===== src/rtl/pwm_pkg.sv =====
// pwm_pkg: shared definitions for the PWM driver.
//   - pwm_state_e : output FSM state encoding (IDLE/HIGH/LOW/DEAD)
//   - CTRL_*      : bit positions inside cfg_ctrl
//   - STAT_*      : bit positions inside status
//   - gate_drive  : maps an FSM state plus invert to the {pwm_h, pwm_l} levels
package pwm_pkg;

    typedef enum logic [1:0] {
        ST_IDLE = 2'd0,
        ST_HIGH = 2'd1,
        ST_LOW  = 2'd2,
        ST_DEAD = 2'd3
    } pwm_state_e;

    localparam int CTRL_EN   = 0;
    localparam int CTRL_INV  = 1;
    localparam int CTRL_FOFF = 2;

    localparam int STAT_RUN  = 0;
    localparam int STAT_PEND = 1;
    localparam int STAT_CLIP = 2;
    localparam int STAT_PINV = 3;

    // A period shorter than this cannot produce a meaningful waveform.
    localparam int MIN_PERIOD = 2;

    // Each side is active only in its own state; invert flips the idle level
    // so that "inactive" stays consistent for both drives.
    function automatic logic [1:0] gate_drive(input pwm_state_e st, input logic inv);
        return {(st == ST_HIGH) ^ inv, (st == ST_LOW) ^ inv};
    endfunction

endpackage


===== src/rtl/pwm_deadtime.sv =====
// pwm_deadtime: output FSM with dead-time insertion.
//   clk, rstb  : clock, synchronous active-high reset (outputs forced to 0)
//   i_run      : counter is running with a valid period; low forces IDLE
//   i_raw      : raw PWM level from the period counter
//   i_inv      : output polarity invert
//   i_deadtime : dead-time length in clk cycles (0 = direct switch-over)
//   o_pwm_h    : registered high-side drive
//   o_pwm_l    : registered low-side drive
//   o_running  : FSM is outside IDLE
module pwm_deadtime
    import pwm_pkg::*;
#(
    parameter int DT_WIDTH = 8
) (
    input  logic                clk,
    input  logic                rstb,
    input  logic                i_run,
    input  logic                i_raw,
    input  logic                i_inv,
    input  logic [DT_WIDTH-1:0] i_deadtime,
    output logic                o_pwm_h,
    output logic                o_pwm_l,
    output logic                o_running
);

    pwm_state_e          r_state;
    logic [DT_WIDTH-1:0] r_dt_cnt;
    logic                r_pwm_h;
    logic                r_pwm_l;
    pwm_state_e          w_side;

    assign w_side = i_raw ? ST_HIGH : ST_LOW;

    // Outputs are registered from the state being entered, so they line up
    // with r_state and trail the raw level by exactly one cycle.
    always_ff @(posedge clk) begin
        if (rstb) begin
            r_state  <= ST_IDLE;
            r_dt_cnt <= '0;
            r_pwm_h  <= 1'b0;
            r_pwm_l  <= 1'b0;
        end else if (!i_run) begin
            r_state            <= ST_IDLE;
            r_dt_cnt           <= '0;
            {r_pwm_h, r_pwm_l} <= gate_drive(ST_IDLE, i_inv);
        end else begin
            case (r_state)
                ST_IDLE: begin
                    r_state            <= w_side;
                    {r_pwm_h, r_pwm_l} <= gate_drive(w_side, i_inv);
                end
                ST_HIGH, ST_LOW: begin
                    if (w_side == r_state) begin
                        {r_pwm_h, r_pwm_l} <= gate_drive(r_state, i_inv);
                    end else if (i_deadtime == '0) begin
                        r_state            <= w_side;
                        {r_pwm_h, r_pwm_l} <= gate_drive(w_side, i_inv);
                    end else begin
                        // Count loads with deadtime-1 so DEAD lasts exactly deadtime cycles.
                        r_state            <= ST_DEAD;
                        r_dt_cnt           <= i_deadtime - DT_WIDTH'(1);
                        {r_pwm_h, r_pwm_l} <= gate_drive(ST_DEAD, i_inv);
                    end
                end
                ST_DEAD: begin
                    if (r_dt_cnt == '0) begin
                        r_state            <= w_side;
                        {r_pwm_h, r_pwm_l} <= gate_drive(w_side, i_inv);
                    end else begin
                        r_dt_cnt           <= r_dt_cnt - DT_WIDTH'(1);
                        {r_pwm_h, r_pwm_l} <= gate_drive(ST_DEAD, i_inv);
                    end
                end
                default: begin
                    r_state            <= ST_IDLE;
                    {r_pwm_h, r_pwm_l} <= gate_drive(ST_IDLE, i_inv);
                end
            endcase
        end
    end

    assign o_pwm_h   = r_pwm_h;
    assign o_pwm_l   = r_pwm_l;
    assign o_running = (r_state != ST_IDLE);

endmodule


===== src/rtl/pwm_driver.sv =====
// pwm_driver: complementary PWM generator with shadowed configuration.
//   clk, rstb     : clock, synchronous active-high reset
//   cfg_ctrl      : bit0 enable, bit1 invert, bit2 force-off (others ignored)
//   cfg_period    : period in clk cycles (values < 2 are invalid)
//   cfg_duty      : high-side on-count in clk cycles
//   cfg_deadtime  : dead-time in clk cycles
//   cfg_update    : one-cycle strobe, shadow-loads period/duty/deadtime
//   pwm_h, pwm_l  : registered gate drives
//   period_pulse  : high in the last cycle of each period
//   status        : bit0 running, bit1 update pending, bit2 duty clipped,
//                   bit3 period invalid
module pwm_driver
    import pwm_pkg::*;
#(
    parameter int DATA_WIDTH = 16,
    parameter int DT_WIDTH   = 8
) (
    input  logic                  clk,
    input  logic                  rstb,
    input  logic [DATA_WIDTH-1:0] cfg_ctrl,
    input  logic [DATA_WIDTH-1:0] cfg_period,
    input  logic [DATA_WIDTH-1:0] cfg_duty,
    input  logic [DT_WIDTH-1:0]   cfg_deadtime,
    input  logic                  cfg_update,
    output logic                  pwm_h,
    output logic                  pwm_l,
    output logic                  period_pulse,
    output logic [DATA_WIDTH-1:0] status
);

    logic [DATA_WIDTH-1:0] r_cnt;
    logic [DATA_WIDTH-1:0] r_period;
    logic [DATA_WIDTH-1:0] r_duty;
    logic [DT_WIDTH-1:0]   r_dt;
    logic [DATA_WIDTH-1:0] r_period_sh;
    logic [DATA_WIDTH-1:0] r_duty_sh;
    logic [DT_WIDTH-1:0]   r_dt_sh;
    logic                  r_pending;
    logic                  r_run;
    logic                  r_en_q;

    logic w_en;
    logic w_inv;
    logic w_act;
    logic w_en_rise;
    logic w_pvalid;
    logic w_counting;
    logic w_wrap;
    logic w_clip;
    logic w_raw;
    logic w_load_slot;
    logic w_running;
    logic w_unused_ctrl;

    assign w_en          = cfg_ctrl[CTRL_EN];
    assign w_inv         = cfg_ctrl[CTRL_INV];
    assign w_act         = w_en & ~cfg_ctrl[CTRL_FOFF];
    assign w_en_rise     = w_en & ~r_en_q;
    assign w_unused_ctrl = ^cfg_ctrl[DATA_WIDTH-1:3];

    // r_run means "was active last cycle": the first active cycle only loads
    // and parks the counter at 0, counting starts the cycle after.
    assign w_pvalid    = (r_period >= DATA_WIDTH'(MIN_PERIOD));
    assign w_counting  = r_run & w_pvalid;
    assign w_wrap      = w_counting & (r_cnt == r_period - DATA_WIDTH'(1));
    assign w_clip      = (r_duty >= r_period);
    assign w_raw       = w_clip | (r_cnt < r_duty);
    // While stalled on an invalid period there is no wrap to wait for, so
    // every cycle acts as a load point; otherwise a bad period would stick.
    assign w_load_slot = w_wrap | (r_run & ~w_pvalid);

    always_ff @(posedge clk) begin
        if (rstb) begin
            r_cnt       <= '0;
            r_period    <= '0;
            r_duty      <= '0;
            r_dt        <= '0;
            r_period_sh <= '0;
            r_duty_sh   <= '0;
            r_dt_sh     <= '0;
            r_pending   <= 1'b0;
            r_run       <= 1'b0;
            r_en_q      <= 1'b0;
        end else begin
            r_en_q <= w_en;
            r_run  <= w_act;
            if (w_en_rise) begin
                r_period  <= cfg_period;
                r_duty    <= cfg_duty;
                r_dt      <= cfg_deadtime;
                r_pending <= 1'b0;
                r_cnt     <= '0;
            end else if (!w_act) begin
                r_pending <= 1'b0;
                r_cnt     <= '0;
            end else begin
                r_cnt <= (w_counting && !w_wrap) ? r_cnt + DATA_WIDTH'(1) : '0;
                if (w_load_slot) begin
                    // A strobe landing on the load point bypasses the shadow.
                    if (cfg_update) begin
                        r_period <= cfg_period;
                        r_duty   <= cfg_duty;
                        r_dt     <= cfg_deadtime;
                    end else if (r_pending) begin
                        r_period <= r_period_sh;
                        r_duty   <= r_duty_sh;
                        r_dt     <= r_dt_sh;
                    end
                    r_pending <= 1'b0;
                end else if (cfg_update) begin
                    r_period_sh <= cfg_period;
                    r_duty_sh   <= cfg_duty;
                    r_dt_sh     <= cfg_deadtime;
                    r_pending   <= 1'b1;
                end
            end
        end
    end

    pwm_deadtime #(
        .DT_WIDTH(DT_WIDTH)
    ) u_deadtime (
        .clk       (clk),
        .rstb      (rstb),
        .i_run     (w_act & w_counting),
        .i_raw     (w_raw),
        .i_inv     (w_inv),
        .i_deadtime(r_dt),
        .o_pwm_h   (pwm_h),
        .o_pwm_l   (pwm_l),
        .o_running (w_running)
    );

    assign period_pulse = w_wrap;

    always_comb begin
        status            = '0;
        status[STAT_RUN]  = w_running;
        status[STAT_PEND] = r_pending;
        status[STAT_CLIP] = r_run & w_clip;
        status[STAT_PINV] = r_run & ~w_pvalid;
    end

endmodule


===== config.mk =====
export PLATFORM = ihp-sg13g2
export DESIGN_NAME = pwm_driver
export DESIGN_NICKNAME = d
export VERILOG_FILES = /design/src/rtl/pwm_pkg.sv /design/src/rtl/pwm_deadtime.sv /design/src/rtl/pwm_driver.sv
export SDC_FILE = /design/constraint.sdc
export NUM_CORES = 1
export LEC_CHECK = 0
export BUFFER_PORTS_ARGS = -buffer_cell sg13g2_buf_2
export CELL_PAD_IN_SITES_DETAIL_PLACEMENT = 0
export CELL_PAD_IN_SITES_GLOBAL_PLACEMENT = 1
export CORE_ASPECT_RATIO = 0.8
export CORE_UTILIZATION = 40
export CTS_BUF_LIST = sg13g2_buf_2
export DETAILED_ROUTE_END_ITERATION = 6
export PLACE_DENSITY = 0.75
export SETUP_SLACK_MARGIN = 0.5
export SYNTH_ARGS = -nofsm -noshare
export SYNTH_HDL_FRONTEND = slang
export SYNTH_HIERARCHICAL = 1
export SYNTH_SLANG_ARGS = --single-unit

===== constraint.sdc =====
create_clock -name clk -period 2.2 [get_ports clk]
set_clock_uncertainty 0.2 [all_clocks]
set_input_delay 0.22 -clock clk [delete_from_list [all_inputs] [get_ports clk]]
set_output_delay 0.22 -clock clk [all_outputs]
set_load 0.05 [all_outputs]

===== ihp-sg13g2_excerpts/config.mk =====
# Excerpt of ihp-sg13g2/config.mk
# The design's config.mk overrides what is set with ?=.
export DONT_USE_CELLS += \
sg13g2_lgcp_1 \
sg13g2_sighold \
sg13g2_slgcp_1 \
sg13g2_dfrbp_2
export IO_PLACER_V ?= Metal2
export IO_PLACER_H ?= Metal3
export CORE_MARGIN ?= 17.5
export PLACE_DENSITY ?= 0.65
export MIN_ROUTING_LAYER    ?= Metal2
export MAX_ROUTING_LAYER    ?= Metal5

===== ihp-sg13g2_excerpts/tech.lef =====
# Excerpt of ihp-sg13g2/lef/sg13g2_tech.lef
LAYER Metal1
  TYPE ROUTING ;
  DIRECTION HORIZONTAL ;
  PITCH 0.42 ;
  WIDTH 0.16 ;
END Metal1
LAYER Metal2
  TYPE ROUTING ;
  DIRECTION VERTICAL ;
  PITCH 0.48 ;
  WIDTH 0.20 ;
END Metal2
LAYER Metal3
  TYPE ROUTING ;
  DIRECTION HORIZONTAL ;
  PITCH 0.42 ;
  WIDTH 0.20 ;
END Metal3
LAYER Metal4
  TYPE ROUTING ;
  DIRECTION VERTICAL ;
  PITCH 0.48 ;
  WIDTH 0.20 ;
END Metal4
LAYER Metal5
  TYPE ROUTING ;
  DIRECTION HORIZONTAL ;
  PITCH 0.42 ;
  WIDTH 0.20 ;
END Metal5
# Excerpt of ihp-sg13g2/lef/sg13g2_stdcell.lef
SITE CoreSite
  CLASS CORE ;
  SIZE 0.48 BY 3.78 ;
END CoreSite

===== ihp-sg13g2_excerpts/setRC.tcl =====
# Excerpt of ihp-sg13g2/setRC.tcl
# kohm/um and pF/um, for estimates until the routed wires are extracted.
set_layer_rc -layer Metal2 -resistance 2.53519E-03 -capacitance 1.69121E-04
set_layer_rc -layer Metal3 -resistance 1.54329E-03 -capacitance 1.82832E-04
set_layer_rc -layer Metal4 -resistance 6.31424E-04 -capacitance 1.66454E-04
set_layer_rc -layer Metal5 -resistance 6.84051E-04 -capacitance 8.57431E-05
set_wire_rc -signal -resistance 2.07259E-03 -capacitance 1.73072E-04
set_wire_rc -clock -resistance 2.48603E-03 -capacitance 1.44812E-04

===== ihp-sg13g2_excerpts/cells.lib =====
/* Excerpt of the cell library that the flow read, with its values unchanged. It holds, for a
   selection of cell families, the type with the most instances after synthesis (run 1). Some cells
   of the worst setup path after layout (run 1) are included. Some of that path's arcs have their
   delay table, with only the index points near the path's slews and loads. Further tables are
   examples, with their first few index points only. Other cells, attributes and tables are omitted.
   */
/* ihp-sg13g2/lib/sg13g2_stdcell_typ_1p20V_25C.lib */
library (sg13g2_stdcell_typ_1p20V_25C) {
  delay_model : table_lookup;
  capacitive_load_unit (1,pf);
  leakage_power_unit : "1pW";
  time_unit : "1ns";
  voltage_unit : "1V";
  nom_temperature : 25;
  nom_voltage : 1.2;
  operating_conditions (sg13g2_stdcell_typ_1p20V_25C) {
    process : 1;
    temperature : 25;
    voltage : 1.2;
  }
  lu_table_template (TIMING_DELAY_7x7ds1) {
    variable_1 : input_net_transition;
    variable_2 : total_output_net_capacitance;
  }
  power_lut_template (passive_POWER_7x1ds1) {
    variable_1 : input_transition_time;
  }
  cell (sg13g2_and3_1) {
    area : 12.7008;
    pin (X) {
      direction : "output";
      function : "(A*B*C)";
      max_capacitance : 0.3;
      timing () {
        related_pin : "B";
        timing_sense : positive_unate;
        timing_type : combinational;
        cell_fall (TIMING_DELAY_7x7ds1) {
          index_1 ("0.0186, 0.0966, 0.174");
          index_2 ("0.001, 0.0234");
          values ( \
            "0.0656577, 0.1233", \
            "0.102498, 0.161188", \
            "0.126763, 0.187159" \
          );
        }
      }
    }
    pin (A) {
      direction : "input";
      capacitance : 0.00253572;
      rise_capacitance : 0.0025286;
      fall_capacitance : 0.00254283;
    }
    pin (B) {
      direction : "input";
      capacitance : 0.00251441;
      rise_capacitance : 0.00255653;
      fall_capacitance : 0.00247229;
    }
    pin (C) {
      direction : "input";
      capacitance : 0.00252248;
      rise_capacitance : 0.00257661;
      fall_capacitance : 0.00246835;
    }
  }
  cell (sg13g2_buf_1) {
    area : 7.2576;
    cell_leakage_power : 110.317;
    pin (X) {
      direction : "output";
      function : "A";
      max_capacitance : 0.3;
    }
    pin (A) {
      direction : "input";
      capacitance : 0.00226339;
      rise_capacitance : 0.00229273;
      fall_capacitance : 0.00223405;
    }
  }
  cell (sg13g2_buf_8) {
    area : 23.5872;
    pin (X) {
      direction : "output";
      function : "A";
      max_capacitance : 2.4;
      timing () {
        related_pin : "A";
        timing_sense : positive_unate;
        timing_type : combinational;
        cell_fall (TIMING_DELAY_7x7ds1) {
          index_1 ("0.0186, 0.0966");
          index_2 ("0.001, 0.1872, 0.312");
          values ( \
            "0.0630408, 0.128584, 0.164302", \
            "0.100198, 0.166951, 0.202729" \
          );
        }
      }
    }
    pin (A) {
      direction : "input";
      capacitance : 0.00856578;
      rise_capacitance : 0.00870885;
      fall_capacitance : 0.00842272;
    }
  }
  cell (sg13g2_dfrbpq_1) {
    area : 48.9888;
    cell_leakage_power : 510.516;
    pin (Q) {
      direction : "output";
      function : "IQ";
      max_capacitance : 0.3;
    }
    pin (CLK) {
      direction : "input";
      capacitance : 0.00276968;
      rise_capacitance : 0.00296935;
      fall_capacitance : 0.00253673;
      internal_power () {
        rise_power (passive_POWER_7x1ds1) {
          index_1 ("0.0186, 0.0966, 0.174");
          values ( \
            "0.0110468, 0.0106605, 0.0106869" \
          );
        }
      }
    }
    pin (D) {
      direction : "input";
      capacitance : 0.00141962;
      rise_capacitance : 0.00140953;
      fall_capacitance : 0.00142972;
    }
    pin (RESET_B) {
      direction : "input";
      capacitance : 0.00508666;
      rise_capacitance : 0.00509659;
      fall_capacitance : 0.00507838;
    }
    ff (IQ,IQN) {
      clear : "RESET_B'";
      clocked_on : "CLK";
      next_state : "D";
    }
  }
  cell (sg13g2_dfrbpq_2) {
    area : 50.8032;
    pin (Q) {
      direction : "output";
      function : "IQ";
      max_capacitance : 0.6;
      timing () {
        related_pin : "CLK";
        timing_sense : non_unate;
        timing_type : rising_edge;
        cell_fall (TIMING_DELAY_7x7ds1) {
          index_1 ("0.0186, 0.0966, 0.174");
          index_2 ("0.001, 0.0468");
          values ( \
            "0.166796, 0.229169", \
            "0.204373, 0.266674", \
            "0.229688, 0.291984" \
          );
        }
      }
    }
    pin (CLK) {
      direction : "input";
      capacitance : 0.00277906;
      rise_capacitance : 0.00297907;
      fall_capacitance : 0.00254571;
    }
    pin (D) {
      direction : "input";
      capacitance : 0.00142328;
      rise_capacitance : 0.00141333;
      fall_capacitance : 0.00143324;
    }
    pin (RESET_B) {
      direction : "input";
      capacitance : 0.00513072;
      rise_capacitance : 0.00514108;
      fall_capacitance : 0.00512209;
    }
    ff (IQ,IQN) {
      clear : "RESET_B'";
      clocked_on : "CLK";
      next_state : "D";
    }
  }
  cell (sg13g2_nand2b_1) {
    area : 9.072;
    cell_leakage_power : 128.618;
    pin (Y) {
      direction : "output";
      function : "!(!A_N*B)";
      max_capacitance : 0.3;
    }
    pin (A_N) {
      direction : "input";
      capacitance : 0.00224218;
      rise_capacitance : 0.0022721;
      fall_capacitance : 0.00221226;
    }
    pin (B) {
      direction : "input";
      capacitance : 0.00302537;
      rise_capacitance : 0.00314371;
      fall_capacitance : 0.00290704;
    }
  }
  cell (sg13g2_nor2b_1) {
    area : 9.072;
    cell_leakage_power : 130.258;
    pin (Y) {
      direction : "output";
      function : "!(A+!B_N)";
      max_capacitance : 0.3;
    }
    pin (A) {
      direction : "input";
      capacitance : 0.00292348;
      rise_capacitance : 0.00299738;
      fall_capacitance : 0.00284958;
    }
    pin (B_N) {
      direction : "input";
      capacitance : 0.00226593;
      rise_capacitance : 0.00229613;
      fall_capacitance : 0.00223574;
    }
  }
  cell (sg13g2_o21ai_1) {
    area : 9.072;
    cell_leakage_power : 126.64;
    pin (Y) {
      direction : "output";
      function : "!((A1+A2)*B1)";
      max_capacitance : 0.3;
    }
    pin (A1) {
      direction : "input";
      capacitance : 0.00337155;
      rise_capacitance : 0.00346418;
      fall_capacitance : 0.00327892;
    }
    pin (A2) {
      direction : "input";
      capacitance : 0.0033406;
      rise_capacitance : 0.00352754;
      fall_capacitance : 0.00315366;
    }
    pin (B1) {
      direction : "input";
      capacitance : 0.00320963;
      rise_capacitance : 0.00329962;
      fall_capacitance : 0.00311964;
    }
  }
  cell (sg13g2_or3_1) {
    area : 12.7008;
    pin (X) {
      direction : "output";
      function : "(A+B+C)";
      max_capacitance : 0.3;
      timing () {
        related_pin : "A";
        timing_sense : positive_unate;
        timing_type : combinational;
        cell_fall (TIMING_DELAY_7x7ds1) {
          index_1 ("0.0186, 0.0966");
          index_2 ("0.001, 0.0234, 0.039");
          values ( \
            "0.132965, 0.207909, 0.245782", \
            "0.159973, 0.235072, 0.273302" \
          );
        }
      }
    }
    pin (A) {
      direction : "input";
      capacitance : 0.00259423;
      rise_capacitance : 0.00260481;
      fall_capacitance : 0.00258366;
    }
    pin (B) {
      direction : "input";
      capacitance : 0.00252763;
      rise_capacitance : 0.00256438;
      fall_capacitance : 0.00249088;
    }
    pin (C) {
      direction : "input";
      capacitance : 0.00240308;
      rise_capacitance : 0.00249939;
      fall_capacitance : 0.00230678;
    }
  }
}

-- Cells and area after synthesis (run 1), for the excerpt's cell types
- instances and area (library cell ; number ; area (µm²)):
    dfrbpq_1 ; 111 ; 5437.8
    o21ai_1 ; 111 ; 1007.0
    nor2b_1 ; 99 ; 898.1
    nand2b_1 ; 67 ; 607.8
    buf_1 ; 49 ; 355.6
    and3_1 ; 45 ; 571.5
    or3_1 ; 32 ; 406.4
    buf_8 ; 14 ; 330.2
    other types (32) ; 377 ; 4396.1
    all cells ; 905 ; 14010.6

-- Worst setup path after layout (run 1), arc by arc
Loads are pin plus wire capacitance. Wire resistance can move a delay away from a plain table lookup.
- path kind: register to register
- launch clock arrival: 0.3646 ns
- arc by arc (library cell ; timing arc ; transitions ; input wire delay (ns) ; input transition (ns) ; fanout ; output load (pF) ; arc delay (ns) ; output arrival (ns)):
    dfrbpq_2 ; CLK to Q ; rise to fall ; 0.0000 ; 0.0858 ; 3 ; 0.0196 ; 0.2243 ; 0.5889
    buf_8 ; A to X ; fall to fall ; 0.0003 ; 0.0426 ; 2 ; 0.0252 ; 0.0829 ; 0.6721
    buf_8 ; A to X ; fall to fall ; 0.0006 ; 0.0253 ; 1 ; 0.0059 ; 0.0679 ; 0.7406
    buf_1 ; A to X ; fall to fall ; 0.0001 ; 0.0182 ; 1 ; 0.0046 ; 0.0614 ; 0.8022
    buf_1 ; A to X ; fall to fall ; 0.0000 ; 0.0240 ; 1 ; 0.0093 ; 0.0753 ; 0.8775
    buf_1 ; A to X ; fall to fall ; 0.0002 ; 0.0375 ; 1 ; 0.0085 ; 0.0792 ; 0.9570
    buf_1 ; A to X ; fall to fall ; 0.0001 ; 0.0356 ; 1 ; 0.0071 ; 0.0749 ; 1.0320
    buf_1 ; A to X ; fall to fall ; 0.0001 ; 0.0314 ; 1 ; 0.0045 ; 0.0668 ; 1.0988
    buf_1 ; A to X ; fall to fall ; 0.0000 ; 0.0241 ; 1 ; 0.0044 ; 0.0633 ; 1.1622
    buf_1 ; A to X ; fall to fall ; 0.0000 ; 0.0235 ; 1 ; 0.0036 ; 0.0611 ; 1.2233
    buf_1 ; A to X ; fall to fall ; 0.0000 ; 0.0214 ; 1 ; 0.0037 ; 0.0605 ; 1.2838
    buf_1 ; A to X ; fall to fall ; 0.0000 ; 0.0216 ; 1 ; 0.0032 ; 0.0594 ; 1.3433
    (+5 left out) ; -- ; -- ; -- ; -- ; -- ; -- ; -- ; --
    buf_1 ; A to X ; fall to fall ; 0.0001 ; 0.0252 ; 1 ; 0.0085 ; 0.0739 ; 1.7536
    buf_1 ; A to X ; fall to fall ; 0.0002 ; 0.0353 ; 1 ; 0.0053 ; 0.0704 ; 1.8242
    buf_1 ; A to X ; fall to fall ; 0.0001 ; 0.0264 ; 1 ; 0.0044 ; 0.0644 ; 1.8887
    buf_1 ; A to X ; fall to fall ; 0.0000 ; 0.0237 ; 1 ; 0.0069 ; 0.0694 ; 1.9581
    buf_1 ; A to X ; fall to fall ; 0.0001 ; 0.0306 ; 1 ; 0.0049 ; 0.0675 ; 2.0256
    buf_1 ; A to X ; fall to fall ; 0.0000 ; 0.0253 ; 1 ; 0.0036 ; 0.0619 ; 2.0876
    buf_1 ; A to X ; fall to fall ; 0.0000 ; 0.0215 ; 1 ; 0.0074 ; 0.0697 ; 2.1573
    buf_2 ; A to X ; fall to fall ; 0.0001 ; 0.0320 ; 1 ; 0.0092 ; 0.0783 ; 2.2357
    buf_2 ; A to X ; fall to fall ; 0.0002 ; 0.0272 ; 1 ; 0.0049 ; 0.0703 ; 2.3063
    buf_1 ; A to X ; fall to fall ; 0.0000 ; 0.0214 ; 1 ; 0.0032 ; 0.0592 ; 2.3656
    or3_1 ; A to X ; fall to fall ; 0.0000 ; 0.0202 ; 1 ; 0.0046 ; 0.1457 ; 2.5112
    and3_1 ; B to X ; fall to fall ; 0.0000 ; 0.0382 ; 1 ; 0.0022 ; 0.0781 ; 2.5894
- arrival time: 2.5894 ns
- data required time: 2.2685 ns
- path slack: -0.3210 ns

==> results.txt, run 1 <==
Reg-to-reg endpoint -> r_period[1]
Reg2Reg Depth -> 28
CP top delay family -> buffers and inverters
Final hold violations -> 0
RSZ-0062 raised after global routing -> yes
Mux cell area share after synthesis -> 5.84%
Sequential share of the synthesized area -> 38.8%
Max-slew violation count -> 0
Crit end category -> flop
Worst skew pair latency -> 380 ps
Worst Path Required -> 2270 ps
Root Buffer -> buf_2
Die area -> 49400 um2
Synth top area share -> 38.8%
Flops & latches, synth -> 111
Layout cell share with drive strength beyond 1 -> 16.1%
Routed WL -> 27700 um
NetSw -> 0.876 mW
Syn. warnings -> 4
Number of global-route vias before repair -> 7349
Area of the core -> 33900 um2
Compound-gate portion of the synthesized area -> 11.2%
Rows -> 43
Minimum clock period -> 2520 ps
Global route total overflow -> 0
Total track usage -> 7.46%
Chip width -> 244 um
Synth-to-layout area growth -> 26.5%
TNS Setup -> -9770 ps
Number of buffers created by CTS -> 17
Max incr delay on CP -> 220 ps
Pre-CTS setup slack -> -36.1 ps
Post-synth top cells -> dfrbpq_1 (111), o21ai_1 (111), nor2b_1 (99)
Max cap viols -> 0
Crit path kind -> flop to flop
FF-to-FF Start -> r_period[1]
Worst VDD drop -> 0.00361 V
Sequential share of power -> 65.7%
DR WL/cell -> 21.6 um
Final #Nets -> 1328
Sw frac -> 20.4%
IO Count -> 78
Period utilisation layout -> 115%
Final Setup Violations -> 89
Post-synth top flop -> dfrbpq_1
CTS Sinks -> 111
Largest family of logic cells by synthesized area -> simple AND/OR/NAND/NOR gates
CP max-delay cell -> dfrbpq_2
Non-Filler Instances -> 1282
Hold Slack -> 131 ps
Cell internal pwr -> 3.43 mW
Maximum root-to-sink buffer count -> 2
Die Span Y -> 202 um
Crit path top cell by count -> buf_1
Clk slew on worst S/H paths -> 100 ps
Arrival time at the worst endpoint -> 2590 ps
Largest net degree at the start of global routing -> 17
Initial antenna violation count -> 0
Syn Inst Count -> 905
Worst Path Max Fanout -> 3
Final Power -> 4.30 mW
Combinational Power Share -> 17.0%
Power per Cell Area -> 243 nW/um2
Initial DRC count -> 249
Slew headroom -> 90.5%
Final worst slack -> -321 ps
Power share of the clock group -> 17.3%
Multi-input logic area -> 7210 um2
Area contributors post-synth -> dfrbpq_1 (39%), o21ai_1 (7.2%), nor2b_1 (6.4%), mux2_1 (5.7%), nand2b_1 (4.3%)
Via density -> 5.38
Pre-Repair DR Iteration Count -> 4
Tightest Pin Transition -> 237 ps
Xor-xnor portion of the synthesized cell area -> 3.21%
Residual DRC -> 0
Flop-to-flop setup slack -> -320 ps
Buffers on Ports -> 52
DRT antenna net count -> 0
H-tree levels -> 4
Placed cells -> 1152
Detail Placement HPWL -> 20600 um
Mapped Area -> 14000 um2
Worst path depth -> 28
Post-synth cell types -> 40
Max Clk Rate -> 397 MHz
Synthesized area per cell -> 15.5 um2
Worst path buffer plus inverter count -> 26
Launch point of the worst path -> r_period[1]
Vias -> 6892
N_taps -> 0
Startpoint types -> flop
Status -> complete, but fails checks
Simple-Gate Fraction of Synth Area -> 30.2%
Synth area leader -> dfrbpq_1
Leakage -> 1120 nW
Hold WC Path Type -> flop to flop
First-pass GRT wire length -> 44000 um
Fill cells -> 1948
Pins over their fanout limit -> 1
Failing checks -> fanout limit, setup timing
Reg area -> 5450 um2
Worst setup path endpoint -> r_period[1]
Antenna Cells -> 0
CTS tree -> built
Initial Utilization -> 41.3%
Routability Congestion -> 0.483
-- through the flow --
| stage | area [um2] | util [%] |
|---|---|---|
| CTS | 17400 | 51.4 |
| detailed placement | 15600 | 46.1 |
| global placement | 15600 | 46.1 |
| global route | 17700 | 52.2 |
| floorplan | 15100 | - |
| finish | 17700 | 52.2 |
-- state kept, by name, summed over array words and instances (netlist names), 2 cells and up --
signal,flops
r_period_sh,16
r_duty_sh,16
r_cnt,16
r_dt_sh,8
u_deadtime/r_state,2
r_period,16
r_duty,16
r_dt,8
u_deadtime/r_dt_cnt,8
-- cell families after synthesis --
kind of cell / count (synthesis)
buffers and inverters: 124
XOR/XNOR: 31
multiplexers: 45
AND/OR/NAND/NOR: 429
other: 3
flip-flops: 111
AO/OA/AOI/OAI: 162
-- worst register-to-register path: cells and delay by family, from the launching register on --
kind / cells / stage delay (ps)
buffers and inverters: 26 / 1770
AND/OR/NAND/NOR: 2 / 230
flip-flops: 1 / 220
-- metal layers --
layer / up-vias / wire length (um) / track usage [%] / share of wire [%]
Metal5: - / 1 / 0 / 0.0036
Metal4: 2 / 714 / 0.250 / 2.6
Metal3: 108 / 13100 / 13.5 / 47
Metal2: 3008 / 13800 / 16.2 / 50
Metal1: 3774 / - / - / -
-- area by class of cell --
class | count | share of cell area [%]
Clock buffer | 31 | 1.59
Clock inverter | 1 | 0.0307
Inverter | 38 | 1.19
Multi-Input combinational cell | 667 | 40.7
Sequential cell | 111 | 30.8
Tie cell | 123 | 5.04
Timing Repair Buffer | 311 | 20.7
-- worst min-delay path by stage --
stage | startpoint | slack (ps) | cells after the start | endpoint
final | u_deadtime/r_dt_cnt[7] | 130 | 2 | u_deadtime/r_dt_cnt[7]
after global routing | rstb | 120 | 3 | u_deadtime/o_pwm_h
after CTS | u_deadtime/r_dt_cnt[7] | 130 | 2 | u_deadtime/r_dt_cnt[7]
after detailed placement | u_deadtime/r_dt_cnt[7] | 110 | 2 | u_deadtime/r_dt_cnt[7]
after global placement | u_deadtime/r_dt_cnt[7] | 100 | 2 | u_deadtime/r_dt_cnt[7]
after floorplan | rstb | 80 | 1 | u_deadtime/o_pwm_h
-- power groups by stage --
stage / clock network (mW) / logic (mW) / registers, mW
CTS: 0.772 / 0.703 / 2.83
global route: 0.852 / 0.805 / 2.83
detailed placement: 0 / 0.610 / 2.90
global placement: 0 / 0.602 / 2.90
floorplan: 0 / 0.479 / 2.88
finish: 0.743 / 0.733 / 2.83
-- placed cells by master, fill, tap and decap left out, drive strengths merged, types with 45 or more instances in the layout --
master and n:
buf 296, dfrbpq 111, o21ai 111, and3 45
dlygate4sd3 46, nor2 57, nor2b 99, tiehi 111
nand2b 68, or3 45, mux2 45
-- timing repair --
action,4_1_cts,5_1_grt
setup buffers,42,10
setup endpoints to repair,112,112
resized for setup,54,28
pin swaps,32,22
endpoints found under the hold margin,86,0
hold buffers,46,0
No activity file was read; power rests on OpenSTA's default activity.
==> run 2, diff against run 1 <==
--- a/config.mk
+++ b/config.mk
@@ -12,9 +12,9 @@
 export CORE_UTILIZATION = 40
 export CTS_BUF_LIST = sg13g2_buf_2
 export DETAILED_ROUTE_END_ITERATION = 6
-export PLACE_DENSITY = 0.75
+export PLACE_DENSITY = 0.76
 export SETUP_SLACK_MARGIN = 0.5
+export SLEW_MARGIN = 20
 export SYNTH_ARGS = -nofsm -noshare
 export SYNTH_HDL_FRONTEND = slang
-export SYNTH_HIERARCHICAL = 1
 export SYNTH_SLANG_ARGS = --single-unit
==> results.txt, run 2 <==
Worst Path Max Fanout -> 8
Cell internal pwr -> 3.31 mW
Die Span Y -> 198 um
Slew headroom -> 87.7%
H-tree levels -> 4
Non-Filler Instances -> 1234
Total track usage -> 7.62%
Arrival time at the worst endpoint -> 2360 ps
Final Setup Violations -> 79
Routability Congestion -> 0.490
Power share of the clock group -> 14.1%
Hold_sp -> r_dt_sh[4]
NetSw -> 0.843 mW
Tightest Pin Transition -> 309 ps
CTS tree -> built
Final #Nets -> 1294
Failing checks -> fanout limit, setup timing
Reg2Reg Depth -> 14
Pins over their fanout limit -> 1
Crit end category -> flop
Initial antenna violation count -> 0
Initial DRC count -> 298
Worst Path Required -> 2240 ps
Synth area leader -> dfrbpq_1
Synth-to-layout area growth -> 34.5%
Mapped Area -> 13300 um2
Final Power -> 4.16 mW
Hold Slack -> 118 ps
Area of the core -> 32200 um2
Commonest non-fill, non-tap cell in the layout -> tiehi
TNS Setup -> -5350 ps
Largest net degree at the start of global routing -> 17
Pre-CTS setup slack -> -187 ps
Final worst slack -> -122 ps
Post-synth top cells -> dfrbpq_1 (111), a21oi_1 (109), nor2_1 (96)
Routed WL -> 27200 um
Placed cell areas -> 15200 um2
Combinational Power Share -> 18.1%
Max cap viols -> 0
Global route total overflow -> 0
Period utilisation layout -> 106%
Count leader, synth -> dfrbpq_1
Syn. warnings -> 1
Post-synth top flop -> dfrbpq_1
Crit path kind -> flop to flop
Synth top area share -> 41.0%
Leakage -> 1020 nW
Root Buffer -> buf_2
Worst skew pair latency -> 370 ps
Layout cell share with drive strength beyond 1 -> 24.8%
First-pass GRT wire length -> 42600 um
Die area -> 47200 um2
Commonest cells after routing, fill and taps aside -> tiehi (111), dfrbpq_1 (105), buf_2 (91)
Residual DRC -> 0
Sw frac -> 20.3%
DRT antenna net count -> 0
Startpoint types -> flop
Via density -> 5.38
Clk slew on worst S/H paths -> 90 ps
Number of buffers created by CTS -> 17
Maximum root-to-sink buffer count -> 2
Number of global-route vias before repair -> 6978
Pre-Repair DR Iteration Count -> 4
Detail Placement HPWL -> 20700 um
Synthesized area per cell -> 14.4 um2
Rows -> 42
Flop-to-flop setup slack -> -120 ps
FF-to-FF Start -> r_period[3]
Syn Inst Count -> 923
Initial Utilization -> 41.1%
Worst VDD drop -> 0.00402 V
Reg area -> 5450 um2
Buffers on Ports -> 52
Final hold violations -> 0
Worst setup path endpoint -> r_period[0]
Max-slew violation count -> 0
DR WL/cell -> 22.1 um
Power per Cell Area -> 233 nW/um2
N_taps -> 0
Flops & latches, synth -> 111
Hold WC Path Type -> flop to flop
Sequential share of power -> 67.8%
CTS Sinks -> 111
Status -> complete, but fails checks
Vias -> 6636
Antenna Cells -> 0
Multi-input logic area -> 7170 um2
Chip width -> 239 um
Minimum clock period -> 2320 ps
Sequential share of the synthesized area -> 41.0%
Max Clk Rate -> 431 MHz
Launch point of the worst path -> r_period[3]
Fill cells -> 1792
Final instance area -> 17800 um2
Placed cells -> 1143
Post-synth cell types -> 32
IO Count -> 78
Final Util -> 55.3%
Reg-to-reg endpoint -> r_period[0]
Area contributors post-synth -> dfrbpq_1 (41%), a21oi_1 (7.5%), nor2_1 (5.3%), nor3_2 (5.2%), nand2b_1 (4.9%)
RSZ-0062 raised after global routing -> yes
## run 2: cell count changes in the layout (fill, tap and decap cells not counted), sizes merged, moves of 33 or more
cell / before / now
or3: 45 / 3
and3: 45 / 0
mux2: 45 / 10
and2: 2 / 47
nor3: 15 / 62
nand2: 27 / 69
o21ai: 111 / 30
a21oi: 27 / 109
nor2: 57 / 96
buf: 296 / 238
nor2b: 99 / 66
## run 2: how the worst min path moves through the flow
stage | endpoint | slack, ps | depth (start not counted)
6_report | r_dt_sh[4] | 120 | 2
5_1_grt | r_duty_sh[13] | 130 | 7
4_1_cts | r_period_sh[4] | 110 | 6
3_5_place_dp | r_duty_sh[14] | 100 | 2
3_3_place_gp | r_duty_sh[15] | 90 | 2
2_1_floorplan | r_dt_sh[0] | 80 | 2
## run 2: cell families after synthesis
group	share of synthesized area (%)
xor gates and xnor gates	3.72
other	0.109
muxes	1.37
DFF	41.0
AOI/OAI and AO/OA	12.1
buffers and inverters	8.36
and+or+nand+nor	33.4
## run 2: critical path, cell delays in order, from the launching register on
cell and delay, ps:
dfrbpq_2 210, buf_2 90, nor4_2 190, nand3_1 190, nor3_2 140, nand3_1 100
nor2b_1 90, or4_1 230, a21o_1 160, o21ai_1 150, buf_8 150, buf_16 90
buf_1 70, nor2_1 50, nor3_2 80
## run 2: what timing repair did
action                                  4_1_cts  5_1_grt
endpoints found under the setup margin      112      112
hold buffers                                 45        0
hold endpoints to repair                     78        0
pin swaps                                    42       68
gates resized for setup                      90      118
setup buffers                                17       11
## run 2: area by class of cell
type                            instances  area share [%]
Tie cell                              123            5.00
Timing Repair Buffer                  266            22.3
Inverter                               32            1.08
Clock buffer                           17           0.865
Multi-Input combinational cell        684            40.2
Clock inverter                          1          0.0305
Sequential cell                       111            30.5
## run 2: power groups by stage
stage	Sequential, mW	Combinational (mW)	Clock, mW
2_1_floorplan	2.86	0.437	0
3_3_place_gp	2.88	0.590	0
3_5_place_dp	2.88	0.595	0
4_1_cts	2.81	0.690	0.610
5_1_grt	2.81	0.822	0.681
6_report	2.82	0.754	0.586
## run 2: per-layer routing
metal   GRT usage, %  share of wire [%]  vias to the layer above  wire (um)
Metal1             -                  -                     3635          -
Metal2          16.6                 51                     2945      13800
Metal3          14.1                 49                       56      13300
Metal4             0               0.58                        0        157
Metal5             0                  0                        -          0
==> run 3, diff against run 2 <==
--- a/config.mk
+++ b/config.mk
@@ -10,7 +10,7 @@
 export CELL_PAD_IN_SITES_GLOBAL_PLACEMENT = 1
 export CORE_ASPECT_RATIO = 0.8
 export CORE_UTILIZATION = 40
-export CTS_BUF_LIST = sg13g2_buf_2
+export CTS_BUF_LIST = sg13g2_buf_16
 export DETAILED_ROUTE_END_ITERATION = 6
 export PLACE_DENSITY = 0.76
 export SETUP_SLACK_MARGIN = 0.5
==> results.txt, run 3 (synthesis results as in run 2) <==
Fill cells -> 1804
Worst path buffer plus inverter count -> 5
DRT Metal2 WL -> 13500 um
Initial Utilization -> 41.1%
Number of buffers created by CTS -> 17
CP max-delay cell -> or4_1
Residual DRC -> 0
Die Span Y -> 198 um
H-tree levels -> 4
Chip width -> 239 um
Metal4 routed WL -> 280 um
Crit end category -> flop
Area of the core -> 32200 um2
Worst Path Required -> 2100 ps
Tightest Pin Transition -> 309 ps
Final worst slack -> -73.0 ps
RSZ-0062 raised after global routing -> yes
Routability Congestion -> 0.490
Largest net degree at the start of global routing -> 17
Pre-CTS setup slack -> -187 ps
Startpoint types -> flop
Detail Placement HPWL -> 20700 um
Pins over their fanout limit -> 1
Commonest cells after routing, fill and taps aside -> tiehi (111), dfrbpq_1 (105), buf_1 (99)
First-pass GRT wire length -> 42700 um
Minimum clock period -> 2270 ps
Initial DRC count -> 272
CTS Sinks -> 111
Routed WL -> 27100 um
Die area -> 47200 um2
Metal3 Wirelength -> 13300 um
Non-Filler Instances -> 1228
Clk slew on worst S/H paths -> 30 ps
Leakage -> 1030 nW
Rows -> 42
Vias -> 6567
Worst skew pair latency -> 220 ps
Final Setup Violations -> 72
Number of global-route vias before repair -> 6967
Crit path kind -> flop to flop
Final hold violations -> 0
Synth-to-layout area growth -> 34.3%
Crit path top cell by count -> buf_8
Commonest non-fill, non-tap cell in the layout -> tiehi
Buffers on Ports -> 52
Placed cells -> 1143
Maximum root-to-sink buffer count -> 2
Arrival time at the worst endpoint -> 2170 ps
DRT antenna net count -> 0
TNS Setup -> -2670 ps
Via density -> 5.35
Worst Path Max Fanout -> 8
CP top delay family -> simple AND/OR/NAND/NOR gates
CTS tree -> built
Cell Chain, Critical Path -> buf_8 -> nor4_2 -> buf_1 -> nand4_1 -> xnor2_1 -> a21oi_1 -> nand2_1 -> or4_1 -> a21o_1 -> o21ai_1 -> buf_8 -> buf_8 -> buf_8 -> and2_2 -> nor3_2
Max cap viols -> 0
Layout cell share with drive strength beyond 1 -> 20.0%
Root Buffer -> buf_16
N_taps -> 0
Final #Nets -> 1288
Period utilisation layout -> 103%
IO Count -> 78
Worst VDD drop -> 0.0105 V
Slew headroom -> 87.7%
Max-slew violation count -> 0
Status -> complete, but fails checks
Antenna Cells -> 0
Final Power -> 5.28 mW
Max incr delay on CP -> 230 ps
Total track usage -> 7.70%
Max Clk Rate -> 440 MHz
DR WL/cell -> 22.1 um
Hold WC Path Type -> input pin to flop
Initial antenna violation count -> 0
Power per Cell Area -> 297 nW/um2
Failing checks -> fanout limit, setup timing
Pre-Repair DR Iteration Count -> 4
Global route total overflow -> 0
run 3: cell types whose count changed in the layout (fill, tap and decap cells not counted), moves of 12 or more:
cell,previous run,this run
nand2_1,41,57
nor2_2,36,13
a21oi_1,84,96
buf_2,91,67
a21oi_2,25,13
nand2_2,28,12
nor2_1,60,83
run 3: metrics by stage:
| step | hold WS, ps | area, um2 | util (%) |
|---|---|---|---|
| 2_1_floorplan | 83.0 | 14300 | - |
| 3_3_place_gp | 93.5 | 15200 | 47.0 |
| 3_5_place_dp | 96.9 | 15200 | 47.1 |
| 4_1_cts | 9.20 | 17300 | 53.8 |
| 5_1_grt | 10.1 | 17800 | 55.3 |
| 6_report | 21.9 | 17800 | 55.3 |
run 3: final cells by class:
| cell class | instances | area, um2 | share of cell area [%] |
|---|---|---|---|
| multi-input combinational | 684 | 6960 | 39.1 |
| inverter | 32 | 192 | 1.08 |
| timing repair buffer | 260 | 3540 | 19.9 |
| sequential | 111 | 5450 | 30.6 |
| clock buffer | 17 | 771 | 4.33 |
| tie | 123 | 893 | 5.01 |
| clock inverter | 1 | 5.44 | 0.0306 |
run 3: routing by layer:
metal   vias to the layer above  global-route usage, %  share of wire, %
Metal4                        0                      0               1.0
Metal5                        -                      0                 0
Metal2                     2886                   17.0                50
Metal3                       52                   14.0                49
Metal1                     3629                      -                 -
run 3: repair_timing:
item,4_1_cts,5_1_grt
hold endpoints to repair,41,0
resized for setup,79,52
hold buffers,41,0
setup endpoints to repair,112,112
setup buffers,16,10
pin swaps,30,28
run 3: report_power, final:
group	total, mW	switching, mW	internal, mW
Sequential	2.86	0.0438	2.81
Clock	1.70	0.581	1.12
Combinational	0.727	0.358	0.369
run 3: worst reg2reg max path: stages, from the launching register on:
cell and delay (ps):
dfrbpq_2 200, buf_8 80, nor4_2 170, buf_1 120, nand4_1 140, xnor2_1 130, a21oi_1 80, nand2_1 70
or4_1 230, a21o_1 150, o21ai_1 140, buf_8 140, buf_8 100, buf_8 70, and2_2 100, nor3_2 30
run 3: worst paths after layout:
check / cells after the start / slack (ps) / startpoint / endpoint
max: 15 / -70 / r_period[2] / r_duty[0]
min: 2 / 20 / rstb / r_period[13]
max reg2reg: 15 / -70 / r_period[2] / r_duty[0]
min reg2reg: 2 / 100 / r_dt_sh[1] / r_dt_sh[1]
